`src/rtl/spram_arb_pkg.sv`:
```
// Shared types for the two-port single-port-RAM arbiter.
package spram_arb_pkg;

  localparam int NPORTS = 2;

  typedef struct packed {
    logic [3:0]  we;
    logic [31:0] addr;
    logic [31:0] wdata;
  } req_t;

  typedef struct packed {
    logic        rvalid;
    logic [31:0] rdata;
    logic        err;
  } rsp_t;

endpackage

```
`src/rtl/rr_arb2.sv`:
```
// Two-way round-robin picker: on a tie, the port that was not granted last wins.
module rr_arb2
  import spram_arb_pkg::*;
(
  input  logic [NPORTS-1:0] req,
  input  logic              last,
  output logic [NPORTS-1:0] gnt
);

  // last=1 means port 1 was granted most recently, so port 0 has priority.
  assign gnt[0] = req[0] & (~req[1] | last);
  assign gnt[1] = req[1] & (~req[0] | ~last);

endmodule

```
`src/rtl/spram_arbiter.sv`:
```
// Arbitrates two requesters onto one single-port RAM, one access per cycle.
// Optional macro SPRAM_ARB_RANGE_CHK_EN enables out-of-range / misaligned error responses.
module spram_arbiter
  import spram_arb_pkg::*;
#(
  parameter  int SIZE = 'h10000,
  localparam int AW   = $clog2(SIZE) - 2
) (
  input  logic          clk,
  input  logic          rst_n,
  input  logic          p0_req,
  input  logic [3:0]    p0_we,
  input  logic [31:0]   p0_addr,
  input  logic [31:0]   p0_wdata,
  output logic          p0_gnt,
  output logic          p0_rvalid,
  output logic [31:0]   p0_rdata,
  output logic          p0_err,
  input  logic          p1_req,
  input  logic [3:0]    p1_we,
  input  logic [31:0]   p1_addr,
  input  logic [31:0]   p1_wdata,
  output logic          p1_gnt,
  output logic          p1_rvalid,
  output logic [31:0]   p1_rdata,
  output logic          p1_err,
  output logic          ram_ce,
  output logic [3:0]    ram_we,
  output logic [AW-1:0] ram_addr,
  output logic [31:0]   ram_d,
  input  logic [31:0]   ram_q
);

  req_t              req_in [NPORTS];
  rsp_t              rsp_out [NPORTS];
  logic [NPORTS-1:0] req_vec;
  logic [NPORTS-1:0] arb_gnt;
  logic [NPORTS-1:0] gnt;
  req_t              sel;
  logic              bad;
  logic              last;
  logic              rsp_valid;
  logic              rsp_owner;
  logic              rsp_read;
  logic              rsp_err;

  assign req_in[0] = {p0_we, p0_addr, p0_wdata};
  assign req_in[1] = {p1_we, p1_addr, p1_wdata};
  assign req_vec   = {p1_req, p0_req};

  rr_arb2 u_arb (
    .req  (req_vec),
    .last (last),
    .gnt  (arb_gnt)
  );

  // Grants are suppressed while reset is held so nothing reaches the RAM.
  assign gnt = arb_gnt & {NPORTS{rst_n}};
  assign sel = gnt[1] ? req_in[1] : req_in[0];

`ifdef SPRAM_ARB_RANGE_CHK_EN
  assign bad = (sel.addr >= 32'(SIZE)) || (sel.addr[1:0] != 2'b00);
`else
  logic unused_addr_bits;
  assign bad              = 1'b0;
  assign unused_addr_bits = ^{sel.addr[31:AW+2], sel.addr[1:0]};
`endif

  assign ram_ce   = (|gnt) & ~bad;
  assign ram_we   = ram_ce ? sel.we : 4'b0000;
  assign ram_addr = sel.addr[AW+1:2];
  assign ram_d    = sel.wdata;

  always_ff @(posedge clk or negedge rst_n) begin
    if (!rst_n) begin
      last      <= 1'b1;
      rsp_valid <= 1'b0;
      rsp_owner <= 1'b0;
      rsp_read  <= 1'b0;
      rsp_err   <= 1'b0;
    end else begin
      rsp_valid <= |gnt;
      if (|gnt) begin
        last      <= gnt[1];
        rsp_owner <= gnt[1];
        rsp_read  <= (sel.we == 4'b0000);
        rsp_err   <= bad;
      end
    end
  end

  // Response fields are forced to zero on the port that does not own the response.
  always_comb begin
    for (int i = 0; i < NPORTS; i++) begin
      rsp_out[i] = '0;
      if (rsp_valid && (rsp_owner == 1'(i))) begin
        rsp_out[i].rvalid = 1'b1;
        rsp_out[i].err    = rsp_err;
        rsp_out[i].rdata  = (rsp_read && !rsp_err) ? ram_q : 32'h0;
      end
    end
  end

  assign p0_gnt    = gnt[0];
  assign p1_gnt    = gnt[1];
  assign p0_rvalid = rsp_out[0].rvalid;
  assign p0_rdata  = rsp_out[0].rdata;
  assign p0_err    = rsp_out[0].err;
  assign p1_rvalid = rsp_out[1].rvalid;
  assign p1_rdata  = rsp_out[1].rdata;
  assign p1_err    = rsp_out[1].err;

endmodule

```
`config.mk`:
```
export PLATFORM = asap7
export DESIGN_NAME = spram_arbiter
export DESIGN_NICKNAME = d
export VERILOG_FILES = /design/src/rtl/spram_arb_pkg.sv /design/src/rtl/rr_arb2.sv /design/src/rtl/spram_arbiter.sv
export SDC_FILE = /design/constraint.sdc
export NUM_CORES = 1
export LEC_CHECK = 0
export CORE_ASPECT_RATIO = 1.75
export CORE_MARGIN = 2
export CORE_UTILIZATION = 65
export CORNER = WC
export DETAILED_ROUTE_END_ITERATION = 16
export DONT_BUFFER_PORTS = 1
export PLACE_DENSITY = 0.88
export SYNTH_ARGS = -nofsm -noshare
export SYNTH_HDL_FRONTEND = slang
export SYNTH_HIERARCHICAL = 1
export SYNTH_MINIMUM_KEEP_SIZE = 0
export SYNTH_SLANG_ARGS = --single-unit
```
`constraint.sdc`:
```
# times in ps, capacitances in fF
create_clock -name clk -period 630 [get_ports clk]
set_input_delay 63 -clock clk [delete_from_list [all_inputs] [get_ports clk]]
set_output_delay 63 -clock clk [all_outputs]
set_load 0.5 [all_outputs]
```
# Yosys cells after proc, flatten, opt, wreduce, memory -nomap -nowiden
# Index checks and enable logic that the tools add are counted.
# op_classes
mux,5
n_bitwise,9
reduce_logical,4
# ops
operator,n
two-way mux 34 bit,2
two-way mux 68 bit,1
two-way mux 32 bit,1
zero test 4 bit,1
two-way mux 4 bit,1
inverter 1 bit,4
AND 1 bit,2
AND 2 bit,1
logical AND 1 bit,2
OR 1 bit,2
OR reduction 2 bit,1
# totals
ff_bits,4
wordCells,22

# Depth between registers and ports, before layout
# Gate-level depths: netlist of run 1.
# depth
word_depth,6
ltp_mapped,8

# Cells and area by module
# Netlist of run 1, hierarchy kept.
# modules_own_cells
mod,instances,cells_per_inst,area_each_um2
spram_arbiter,1,225,20.470
rr_arb2,1,3,0.277

# Least setup slack after synthesis of run 1
# OpenSTA, ideal clock, no wires.
# synth_timing
kind,reg2out
startpoint,register last
endpoint,output ram_addr[0]
arrival_time_ps,322.1
slack_ps,244.9
stages_incl_launch_ff,8
path_buffers,3
path_cell_list,DFFASRHQNx1 INVx1 AOI21x1 BUFx4f NAND2x2 BUFx3 BUFx3 AO21x1
# synth_via
elab_chain_cells,5
# synth_rtl
element,line,text
from (decl),spram_arbiter.sv:41,logic last;
from (signal assigned),spram_arbiter.sv:84,last <= gnt[1];
inverter 1 bit,rr_arb2.sv:12,assign gnt[1] = req[1] & (~req[0] | ~last);
OR 1 bit,rr_arb2.sv:12,
AND 1 bit,rr_arb2.sv:12,
named net arb_gnt[1],spram_arbiter.sv:37,logic [NPORTS-1:0] arb_gnt;
AND 2 bit,spram_arbiter.sv:58,assign gnt = arb_gnt & {NPORTS{rst_n}};
two-way mux 68 bit,spram_arbiter.sv:59,assign sel = gnt[1] ? req_in[1] : req_in[0];
to (decl),spram_arbiter.sv:29,"output logic [AW-1:0] ram_addr,"
# The timed path passes the listed nets, and every way through them passes these cells.

# Worst setup path after layout of run 1
# layout_timing
startpoint,register last
endpoint,output ram_we[2]
# layout_via
elab_chain_cells,6
word_cells_on_any_way,9
# layout_rtl
element,line,text
inverter 1 bit *,rr_arb2.sv:12,
OR 1 bit *,rr_arb2.sv:12,
AND 1 bit *,rr_arb2.sv:12,
named net arb_gnt[1],spram_arbiter.sv:37,
AND 2 bit *,spram_arbiter.sv:58,
two-way mux 68 bit / OR reduction 2 bit (equally long branches),"spram_arbiter.sv:59, spram_arbiter.sv:69",
two-way mux 4 bit *,spram_arbiter.sv:70,assign ram_we = ram_ce ? sel.we : 4'b0000;
to (decl),spram_arbiter.sv:28,"output logic [3:0] ram_we,"
# Mark *: on every way through the listed nets, which the timed path passes. The rest lies on a longest branch.

==> flow_metrics.py, run 1 <==
metrics = {
    "worst_setup_path": {
        "regToRegSetupSlack_ps": 164,
        "cp_num_buf_inv": 2,
        "worstSetupEndpointType": "output port",
        "worst_path_largest_cell_delay_ps": 134,
        "reg2reg_from": "last$_DFFE_PN1P_",
        "crit_family": "buffers and inverters",
        "arrival_ps": 482,
        "path_cells": "INVx1 > AOI21x1 > BUFx2 > AND3x1 > AO21x1 > AND2x2",
        "required_ps": 567,
        "crit_fanout": 53,
        "crit_slowest_cell": "BUFx2",
        "worstSetupPathType": "reg2out",
        "start_kind": "flip-flop",
        "rr_worst_depth": 7,
        "r2r_end": "rsp_read$_DFFE_PN0P_",
    },
    "placement": {
        "place_congestion": 0.603,
        "post-place-ws_ps": 145,
        "io_buffers": 0,
        "dp.final_hpwl_um": 924,
        "place_area_um2": 20.1,
        "placedCellCount": 255,
    },
    "global_route": {
        "grt_pass1_vias": 2071,
        "grt_pass1_wl_mm": 1.40,
        "grt-ovfl-total": 0,
        "grt_max_degree": 56,
        "grtUsageTotal": 0.118,
    },
    "timing": {
        "period_share": 0.865,
        "slew_violations": 0,
        "timing.fmax_ghz": 1.84,
        "slew_headroom": 0.214,
        "rsz0062_at_grt": "no",
        "setup_viol_count_final": 0,
        "finalHoldViolations": 0,
        "finalCriticalPeriod_ps": 545,
        "fin_setup_tns_ps": 0,
        "tightest_slew_ps": 251,
        "finalWorstSetupSlack_ps": 85.3,
        "whs_ps": 8.80,
        "worst_clock_skew_ps": 3.10,
    },
    "synth": {
        "synth_top_area_frac": 0.468,
        "async_flop_share": 1.00,
        "synth.area.top_cells": "AND3x1, AO21x1, BUFx2",
        "ys_ff_latch": 4,
        "yosysWarnings": 33,
        "synth_top_flop_cell": "DFFASRHQNx1",
        "synthTopCellsByCount": "AND3x1, AO21x1, BUFx2",
        "synthCells": 228,
        "yosysUniqueCellTypes": 23,
        "synth_most_common_cell": "AND3x1",
        "synth_top_area_cell": "AND3x1",
        "syn_area_per_cell_um2": 0.0910,
        "ys_seq_area_frac": 0.0731,
        "netlist_area_um2": 20.7,
    },
    "cts": {
        "cts_buffers": 3,
        "post-cts-setup-buffer-count": 0,
        "clock-root-buffer": "BUFx2",
        "clockBufferDepth": 2,
        "cts_tree": "done",
        "path_clk_slew_ps": 16,
        "ctsHtreeMaxLevel": 1,
        "cts_resized": 0,
        "ctsHoldBuffers": 1,
        "clkLatencyLatePin_ps": 52,
        "cts.sinks": 4,
    },
    "power_and_ir_drop": {
        "finalPower_uw": 36.5,
        "ir_worst_vdd_v": 0.000614,
        "cellLeakagePower_nw": 221,
        "powerDensity_nw_per_um2": 1790,
    },
    "detailed_routing": {
        "drtIter0Drc": 40,
        "viasPerCell": 8.87,
        "dr.pass1.iters": 4,
        "remaining_drc_errors": 0,
        "postRouteAntennaNets": 0,
        "avgRoutedWirePerCell_um": 4.04,
        "vias": 2298,
        "wl_mm": 1.05,
    },
    "final_layout": {
        "stdcell_area_um2": 20.4,
        "nets": 379,
        "fillerInstances": 171,
        "utilization": 0.664,
        "multi_input_area_um2": 16.0,
        "regArea_um2": 1.52,
        "layout-drive-gt1-share": 0.0878,
        "synthToLayoutAreaGrowth_pct": -1.69,
        "instances_no_fill": 259,
        "antenna_cells": 0,
    },
    "floorplanning": {
        "die_h_um": 11.5,
        "die_x_um": 8.27,
        "initial_core_util": 0.676,
        "coreArea_um2": 30.7,
        "die_area_um2": 94.9,
        "num_rows": 27,
        "ios": 293,
    },
    "hold_path": {
        "hold_path_class": "in2async",
    },
    "flow_run": {
        "cap_violations": 0,
    },
    "status": {
        "outcome": "complete, no violations",
    },
}
-- where the power goes --
part           internal (mW)  total, mW  switching, mW
Combinational        0.00983     0.0238         0.0137
Clock                0.00373    0.00620        0.00247
Sequential           0.00577    0.00654       0.000763
-- cell usage in the layout, fill, tap and decap left out, drive strengths merged --
cell       count
TIELO          2
OAI21          2
AO32           3
BUF            8
TIEHI          4
AND3         111
NOR2           1
AO21          49
OAI22          1
DFFASRHQN      4
AOI21          1
OA21           2
AND2           4
INV            8
OR3            3
NAND2          2
-- worst max path at each step --
stage / startpoint / end / slack (ps) / cells past startpoint
after floorplan: last$_DFFE_PN1P_ / ram_addr[0] / 245 / 7
after global placement: last$_DFFE_PN1P_ / ram_we[2] / 154 / 6
after detailed placement: last$_DFFE_PN1P_ / ram_we[2] / 145 / 6
after CTS: last$_DFFE_PN1P_ / ram_we[2] / 88 / 6
after global routing: last$_DFFE_PN1P_ / ram_we[2] / 62 / 6
final: last$_DFFE_PN1P_ / ram_we[2] / 85 / 6
-- cell families (layout without fill, tap and decap cells) --
family | Yosys count | count (layout) | share of synthesized area
other | 2 | 6 | 0.00422
flip-flops | 4 | 4 | 0.0731
AND/OR/NAND/NOR | 121 | 121 | 0.516
AO/OA/AOI/OAI | 58 | 58 | 0.257
buffers and inverters | 43 | 16 | 0.150
-- layout make-up --
class,count,area share
multi-input combinational,179,0.786
tap,54,0.0772
sequential,4,0.0743
inverter,8,0.0200
timing repair buffer,5,0.0186
tie,6,0.0129
clock buffer,3,0.0107
-- sequential cells by signal (all words and copies together), names as in the netlist --
signal / count
rsp_owner: 1
rsp_valid: 1
rsp_read: 1
last: 1
-- metal layers --
layer / GRT usage / vias up / wire length, µm / share of wire
M1: - / 766 / - / -
M2: 0.184 / 1041 / 254 / 0.24
M3: 0.169 / 377 / 342 / 0.33
M4: 0.163 / 114 / 311 / 0.30
M5: 0.0900 / 0 / 137 / 0.13
M6: 0 / 0 / 0 / 0
M7: 0 / - / 0 / 0
-- worst register-to-register path, stage delays in order, from the launching register on --
cell and delay [ps]:
DFFASRHQNx1 100, INVx1 32, AOI21x1 31, BUFx2 110, AND3x1 59, AO21x1 38
AO21x1 39, OAI22x1 21
(Power assumes the default switching activity.)
==> run 2, diff against run 1 <==
--- a/config.mk
+++ b/config.mk
@@ -5,6 +5,7 @@
 export SDC_FILE = /design/constraint.sdc
 export NUM_CORES = 1
 export LEC_CHECK = 0
+export ABC_AREA = 1
 export CORE_ASPECT_RATIO = 1.75
 export CORE_MARGIN = 2
 export CORE_UTILIZATION = 65
==> run 2 against run 1 <==
Maximum frequency up 17%. Hold slack worse by 3.8 ps. Critical endpoint is now p0_rdata[1]. First-iteration DRC count up 2.5%. Core utilization up 0.41 points. Global-route usage shrank 0.66 points. Non-clock buffer count unchanged. Sequential share of layout area decreased by 0.57 points. Register-to-register slack better by 75 ps. Via count decreased by 5.0%.
==> flow_metrics.py, run 2 <==
metrics = {
    "worst_setup_path": {
        "start_kind": "flip-flop",
        "crit_fanout": 56,
        "worst_path_largest_cell_delay_ps": 122,
        "cp_num_buf_inv": 2,
        "worstSetupEndpointType": "output port",
        "crit_slowest_cell": "INVx2",
        "reg2reg_from": "last$_DFFE_PN1P_",
        "arrival_ps": 402,
        "worstSetupPathType": "reg2out",
        "crit_family": "buffers and inverters",
        "required_ps": 567,
        "rr_worst_depth": 8,
        "r2r_end": "rsp_read$_DFFE_PN0P_",
        "path_cells": "INVx2 > BUFx2 > AND3x1",
        "regToRegSetupSlack_ps": 239,
    },
    "detailed_routing": {
        "wl_mm": 1.04,
        "remaining_drc_errors": 0,
        "avgRoutedWirePerCell_um": 3.83,
        "drtIter0Drc": 41,
        "postRouteAntennaNets": 0,
        "dr.pass1.iters": 2,
        "vias": 2184,
        "viasPerCell": 8.03,
    },
    "synth": {
        "synth_most_common_cell": "AND3x1",
        "synth_top_area_frac": 0.428,
        "syn_area_per_cell_um2": 0.0953,
        "yosysWarnings": 33,
        "synth_adder_area_share": 0,
        "ys_seq_area_frac": 0.0674,
        "synth_compound_area_frac": 0.243,
        "synth_top_area_cell": "AND3x1",
        "ys_ff_latch": 4,
        "synth_top_flop_cell": "DFFASRHQNx1",
        "synth.area.top_cells": "AND3x1, AO21x2, BUFx2",
        "synthTopCellsByCount": "AND3x1, AO21x2, BUFx2",
        "yosys.area_share.simple": 0.530,
        "yosysUniqueCellTypes": 22,
        "async_flop_share": 1.00,
        "synth-xor-area-share": 0,
        "synth_comb_area_leader": "simple AND/OR/NAND/NOR gates",
        "synthCells": 236,
        "netlist_area_um2": 22.5,
    },
    "final_layout": {
        "synthToLayoutAreaGrowth_pct": -1.68,
        "utilization": 0.668,
        "nets": 390,
        "layout-drive-gt1-share": 0.218,
        "final_cell_mix": "AND3x1, AO21x2, AO21x1",
        "fillerInstances": 197,
        "antenna_cells": 0,
        "stdcell_area_um2": 22.1,
        "final_common_cell": "AND3x1",
    },
    "cts": {
        "clock-root-buffer": "BUFx2",
        "cts_buffers": 3,
        "path_clk_slew_ps": 14,
        "cts_tree": "done",
        "ctsHoldBuffers": 1,
        "clockBufferDepth": 2,
        "clkLatencyLatePin_ps": 51,
        "ctsHtreeMaxLevel": 1,
        "post-cts-setup-buffer-count": 0,
        "cts.sinks": 4,
        "cts_resized": 0,
    },
    "timing": {
        "finalCriticalPeriod_ps": 465,
        "finalHoldViolations": 0,
        "period_share": 0.738,
        "timing.fmax_ghz": 2.15,
        "fin_setup_tns_ps": 0,
        "worst_clock_skew_ps": 1.92,
        "whs_ps": 4.96,
        "slew_headroom": 0.211,
        "setup_viol_count_final": 0,
        "tightest_slew_ps": 253,
        "rsz0062_at_grt": "no",
        "slew_violations": 0,
    },
    "status": {
        "outcome": "complete, no violations",
    },
    "global_route": {
        "grt_max_degree": 57,
        "grtUsageTotal": 0.112,
        "grt_pass1_vias": 2031,
        "grt-ovfl-total": 0,
        "grt_pass1_wl_mm": 1.34,
    },
    "hold_path": {
        "hold_path_class": "in2async",
    },
    "floorplanning": {
        "ios": 293,
        "die_x_um": 8.45,
        "coreArea_um2": 33.1,
        "num_rows": 28,
        "die_h_um": 11.8,
        "initial_core_util": 0.680,
        "die_area_um2": 99.5,
    },
    "placement": {
        "dp.final_hpwl_um": 934,
        "place_area_um2": 21.8,
        "place_congestion": 0.556,
        "io_buffers": 0,
    },
    "flow_run": {
        "cap_violations": 0,
    },
    "power_and_ir_drop": {
        "ir_worst_vdd_v": 0.000937,
        "cellLeakagePower_nw": 239,
        "powerDensity_nw_per_um2": 1740,
    },
}
==> run 2: cell type report <==
type / instances / area [µm²] / share of cell area
Sequential cell: 4 / 1.52 / 0.0686
Clock buffer: 3 / 0.219 / 0.00989
Inverter: 14 / 0.729 / 0.0330
Timing Repair Buffer: 5 / 0.379 / 0.0172
Multi-Input combinational cell: 184 / 17.4 / 0.786
Tap cell: 56 / 1.63 / 0.0739
Tie cell: 6 / 0.262 / 0.0119
==> run 2: power by group <==
group | switching, mW | internal, mW | leakage, nW
logic | 0.0152 | 0.0111 | 228
clock network | 0.00233 | 0.00372 | 2.83
registers | 0.000421 | 0.00554 | 8.93
total | 0.0179 | 0.0203 | 239
==> run 2: how the worst max path moves through the flow <==
stage | cells after the start | slack [ps] | startpoint | to
final | 3 | 165 | rsp_read$_DFFE_PN0P_ | p0_rdata[1]
after detailed placement | 3 | 225 | rsp_read$_DFFE_PN0P_ | p0_rdata[31]
after global placement | 3 | 229 | rsp_read$_DFFE_PN0P_ | p1_rdata[30]
after CTS | 3 | 168 | rsp_read$_DFFE_PN0P_ | p0_rdata[31]
after global routing | 3 | 148 | rsp_read$_DFFE_PN0P_ | p1_rdata[24]
after floorplan | 8 | 260 | last$_DFFE_PN1P_ | ram_addr[0]
==> run 2: kinds of logic (layout without fill, tap and decap cells) <==
group / count (synthesis) / after routing
AND/OR/NAND/NOR: 129 / 129
AO/OA/AOI/OAI: 55 / 55
buffers and inverters: 46 / 22
flip-flops: 4 / 4
other: 2 / 6
==> run 2: metal layers <==
metal | vias up | global-route usage | wire length [µm]
M4 | 118 | 0.151 | 306
M3 | 334 | 0.173 | 333
M7 | - | 0 | 0
M1 | 784 | - | -
M6 | 0 | 0 | 0
M5 | 0 | 0.0847 | 153
M2 | 948 | 0.162 | 247
==> run 2: per-stage QoR <==
stage | power [mW] | setup WS, ps | cells
5_1_grt | 0.0404 | 148 | 272
3_3_place_gp | 0.0320 | 229 | 268
4_1_cts | 0.0386 | 168 | 272
3_5_place_dp | 0.0324 | 225 | 268
2_1_floorplan | 0.0340 | 260 | 240
6_report | 0.0385 | 165 | 272
==> run 3, diff against run 2 <==
--- a/config.mk
+++ b/config.mk
@@ -8,11 +8,11 @@
 export ABC_AREA = 1
 export CORE_ASPECT_RATIO = 1.75
 export CORE_MARGIN = 2
-export CORE_UTILIZATION = 65
+export CORE_UTILIZATION = 58
 export CORNER = WC
 export DETAILED_ROUTE_END_ITERATION = 16
 export DONT_BUFFER_PORTS = 1
-export PLACE_DENSITY = 0.88
+export PLACE_DENSITY = 0.83
 export SYNTH_ARGS = -nofsm -noshare
 export SYNTH_HDL_FRONTEND = slang
 export SYNTH_HIERARCHICAL = 1
==> constraint.sdc (replaced) <==
# times in ps, capacitances in fF
create_clock -name clk -period 380 [get_ports clk]
set_input_delay 38 -clock clk [delete_from_list [all_inputs] [get_ports clk]]
set_output_delay 38 -clock clk [all_outputs]
set_load 0.5 [all_outputs]
==> run 3 against run 2 <==
Routed wire length grew 3.2%. Sequential share of layout area shrank 0.89 points. First-iteration DRC count grew 29%. Non-clock buffer count grew 17. Critical path depth grew 3. Register-to-register slack lost 220 ps. Design area grew 15%. Setup slack lost 160 ps. Via count grew 8.7%. Clock-buffer cell count is the same. Critical path type unchanged. Critical endpoint is now ram_d[16]. Highest routed layer unchanged.
==> flow_metrics.py, run 3 (same netlist as run 2, synthesis figures left out) <==
metrics = {
    "status": {
        "outcome": "complete, no violations",
    },
    "worst_setup_path": {
        "rr_worst_depth": 9,
        "worst_path_largest_cell_delay_ps": 83,
        "crit_start": "last$_DFFE_PN1P_",
        "r2r_end": "rsp_read$_DFFE_PN0P_",
        "reg2reg_from": "last$_DFFE_PN1P_",
        "required_ps": 342,
        "path_cells": "INVx2 > AOI21x1 > AND2x6 > INVx8 > BUFx12f > AO21x2",
        "crit_fanout": 10,
        "worstSetupPathType": "reg2out",
        "crit_slowest_cell": "DFFASRHQNx1",
        "regToRegSetupSlack_ps": 17,
        "worstSetupEndpointType": "output port",
        "arrival_ps": 337,
        "start_kind": "flip-flop",
    },
    "final_layout": {
        "final_common_cell": "AND3x1",
        "utilization": 0.699,
        "nets": 408,
        "final_cell_mix": "AND3x1, AO21x2, AO21x1",
        "synthToLayoutAreaGrowth_pct": 13.0,
        "instances_no_fill": 292,
        "antenna_cells": 0,
        "layout-drive-gt1-share": 0.295,
    },
    "detailed_routing": {
        "remaining_drc_errors": 0,
        "drtIter0Drc": 53,
        "dr.pass1.iters": 4,
        "viasPerCell": 8.13,
        "postRouteAntennaNets": 0,
        "vias": 2374,
        "avgRoutedWirePerCell_um": 3.68,
        "wl_mm": 1.08,
    },
    "power_and_ir_drop": {
        "switching_share": 0.434,
        "power.share.sequential": 0.133,
        "intPower_uw": 42.1,
        "p_clk_frac": 0.130,
        "cellLeakagePower_nw": 309,
        "ir_worst_vdd_v": 0.00106,
        "power_frac_comb": 0.737,
        "powerDensity_nw_per_um2": 2950,
        "p_sw_uw": 32.5,
    },
    "cts": {
        "path_clk_slew_ps": 14,
        "cts_tree": "done",
        "clkLatencyLatePin_ps": 49,
        "clock-root-buffer": "BUFx2",
        "cts_buffers": 3,
        "clockBufferDepth": 2,
        "cts.sinks": 4,
        "ctsHtreeMaxLevel": 1,
    },
    "placement": {
        "io_buffers": 0,
        "place_congestion": 0.571,
        "placedCellCount": 275,
        "dp.final_hpwl_um": 929,
        "post-place-ws_ps": 31.7,
    },
    "global_route": {
        "grt_max_degree": 56,
        "grt-ovfl-total": 0,
        "grt_pass1_vias": 2109,
        "grt_pass1_wl_mm": 1.42,
        "grtUsageTotal": 0.107,
    },
    "timing": {
        "slew_violations": 0,
        "slew_headroom": 0.635,
        "period_share": 0.987,
        "finalCriticalPeriod_ps": 375,
        "tightest_slew_ps": 117,
        "rsz0062_at_grt": "yes",
        "fin_setup_tns_ps": 0,
        "worst_clock_skew_ps": 1.39,
        "finalWorstSetupSlack_ps": 5.09,
        "finalHoldViolations": 0,
        "timing.fmax_ghz": 2.67,
        "setup_viol_count_final": 0,
    },
    "floorplanning": {
        "initial_core_util": 0.618,
        "coreArea_um2": 36.4,
        "die_h_um": 12.2,
        "die_area_um2": 107,
        "num_rows": 29,
        "die_x_um": 8.71,
        "ios": 293,
    },
    "hold_path": {
        "min_from": "p1_we[2]",
        "hold_path_depth": 3,
        "whs_endpoint": "rsp_read$_DFFE_PN0P_",
        "hold_path_class": "in2reg",
    },
    "flow_run": {
        "cap_violations": 0,
    },
}
[run 3: worst max path at each step]
stage	end	slack, ps	cells after the start
after floorplan	ram_addr[0]	35	8
after global placement	ram_d[21]	35	6
after detailed placement	ram_d[24]	32	6
after CTS	ram_d[24]	3	6
after global routing	ram_addr[7]	-6	6
final	ram_d[16]	5	6
[run 3: routing by layer]
| metal | share of wire | vias to the layer above | routed length [µm] | GRT usage |
|---|---|---|---|---|
| M1 | - | 818 | - | - |
| M2 | 0.25 | 1066 | 264 | 0.163 |
| M3 | 0.36 | 376 | 388 | 0.165 |
| M4 | 0.27 | 114 | 293 | 0.148 |
| M5 | 0.12 | 0 | 128 | 0.0666 |
| M6 | 0 | 0 | 0 | 0 |
| M7 | 0 | - | 0 | 0 |
[run 3: timing repair]
item	in CTS	in global routing
hold buffers	2	0
pin swaps	2	6
gates cloned	1	6
setup buffers	3	2
setup endpoints to repair	43	38
gates resized for setup	8	24
hold endpoints to repair	4	0
[run 3: power by group through the flow]
| stage | Sequential [mW] | Clock, mW | Combinational (mW) |
|---|---|---|---|
| 2_1_floorplan | 0.00993 | 0 | 0.0463 |
| 3_3_place_gp | 0.0100 | 0 | 0.0450 |
| 3_5_place_dp | 0.0100 | 0 | 0.0457 |
| 4_1_cts | 0.0100 | 0.00982 | 0.0492 |
| 5_1_grt | 0.0100 | 0.0104 | 0.0582 |
| 6_report | 0.00999 | 0.00972 | 0.0552 |
[run 3: critical path: cells and delay by family, from the launching register on]
| family | cells | cell delay, ps |
|---|---|---|
| flip-flops | 1 | 83 |
| buffers and inverters | 3 | 68 |
| AO/OA/AOI/OAI | 2 | 72 |
| AND/OR/NAND/NOR | 1 | 59 |
[run 3: layout make-up]
class                           instances  area (µm²)
Inverter                               14       0.816
Tap cell                               58        1.69
Fill cell                             190        10.9
Timing Repair Buffer                   22        3.12
Sequential cell                         4        1.52
Multi-Input combinational cell        184        17.7
Tie cell                                6       0.262
Clock buffer                            3       0.219
Timing Repair inverter                  1       0.102
[run 3: metrics by stage]
step,hold slack (ps),power (mW),instance area [µm²]
3_3_place_gp,-0.362,0.0550,22.5
3_5_place_dp,-0.758,0.0557,22.5
2_1_floorplan,-4.84,0.0562,22.7
6_report,10.0,0.0749,25.4
4_1_cts,5.09,0.0690,23.6
5_1_grt,8.91,0.0786,25.4
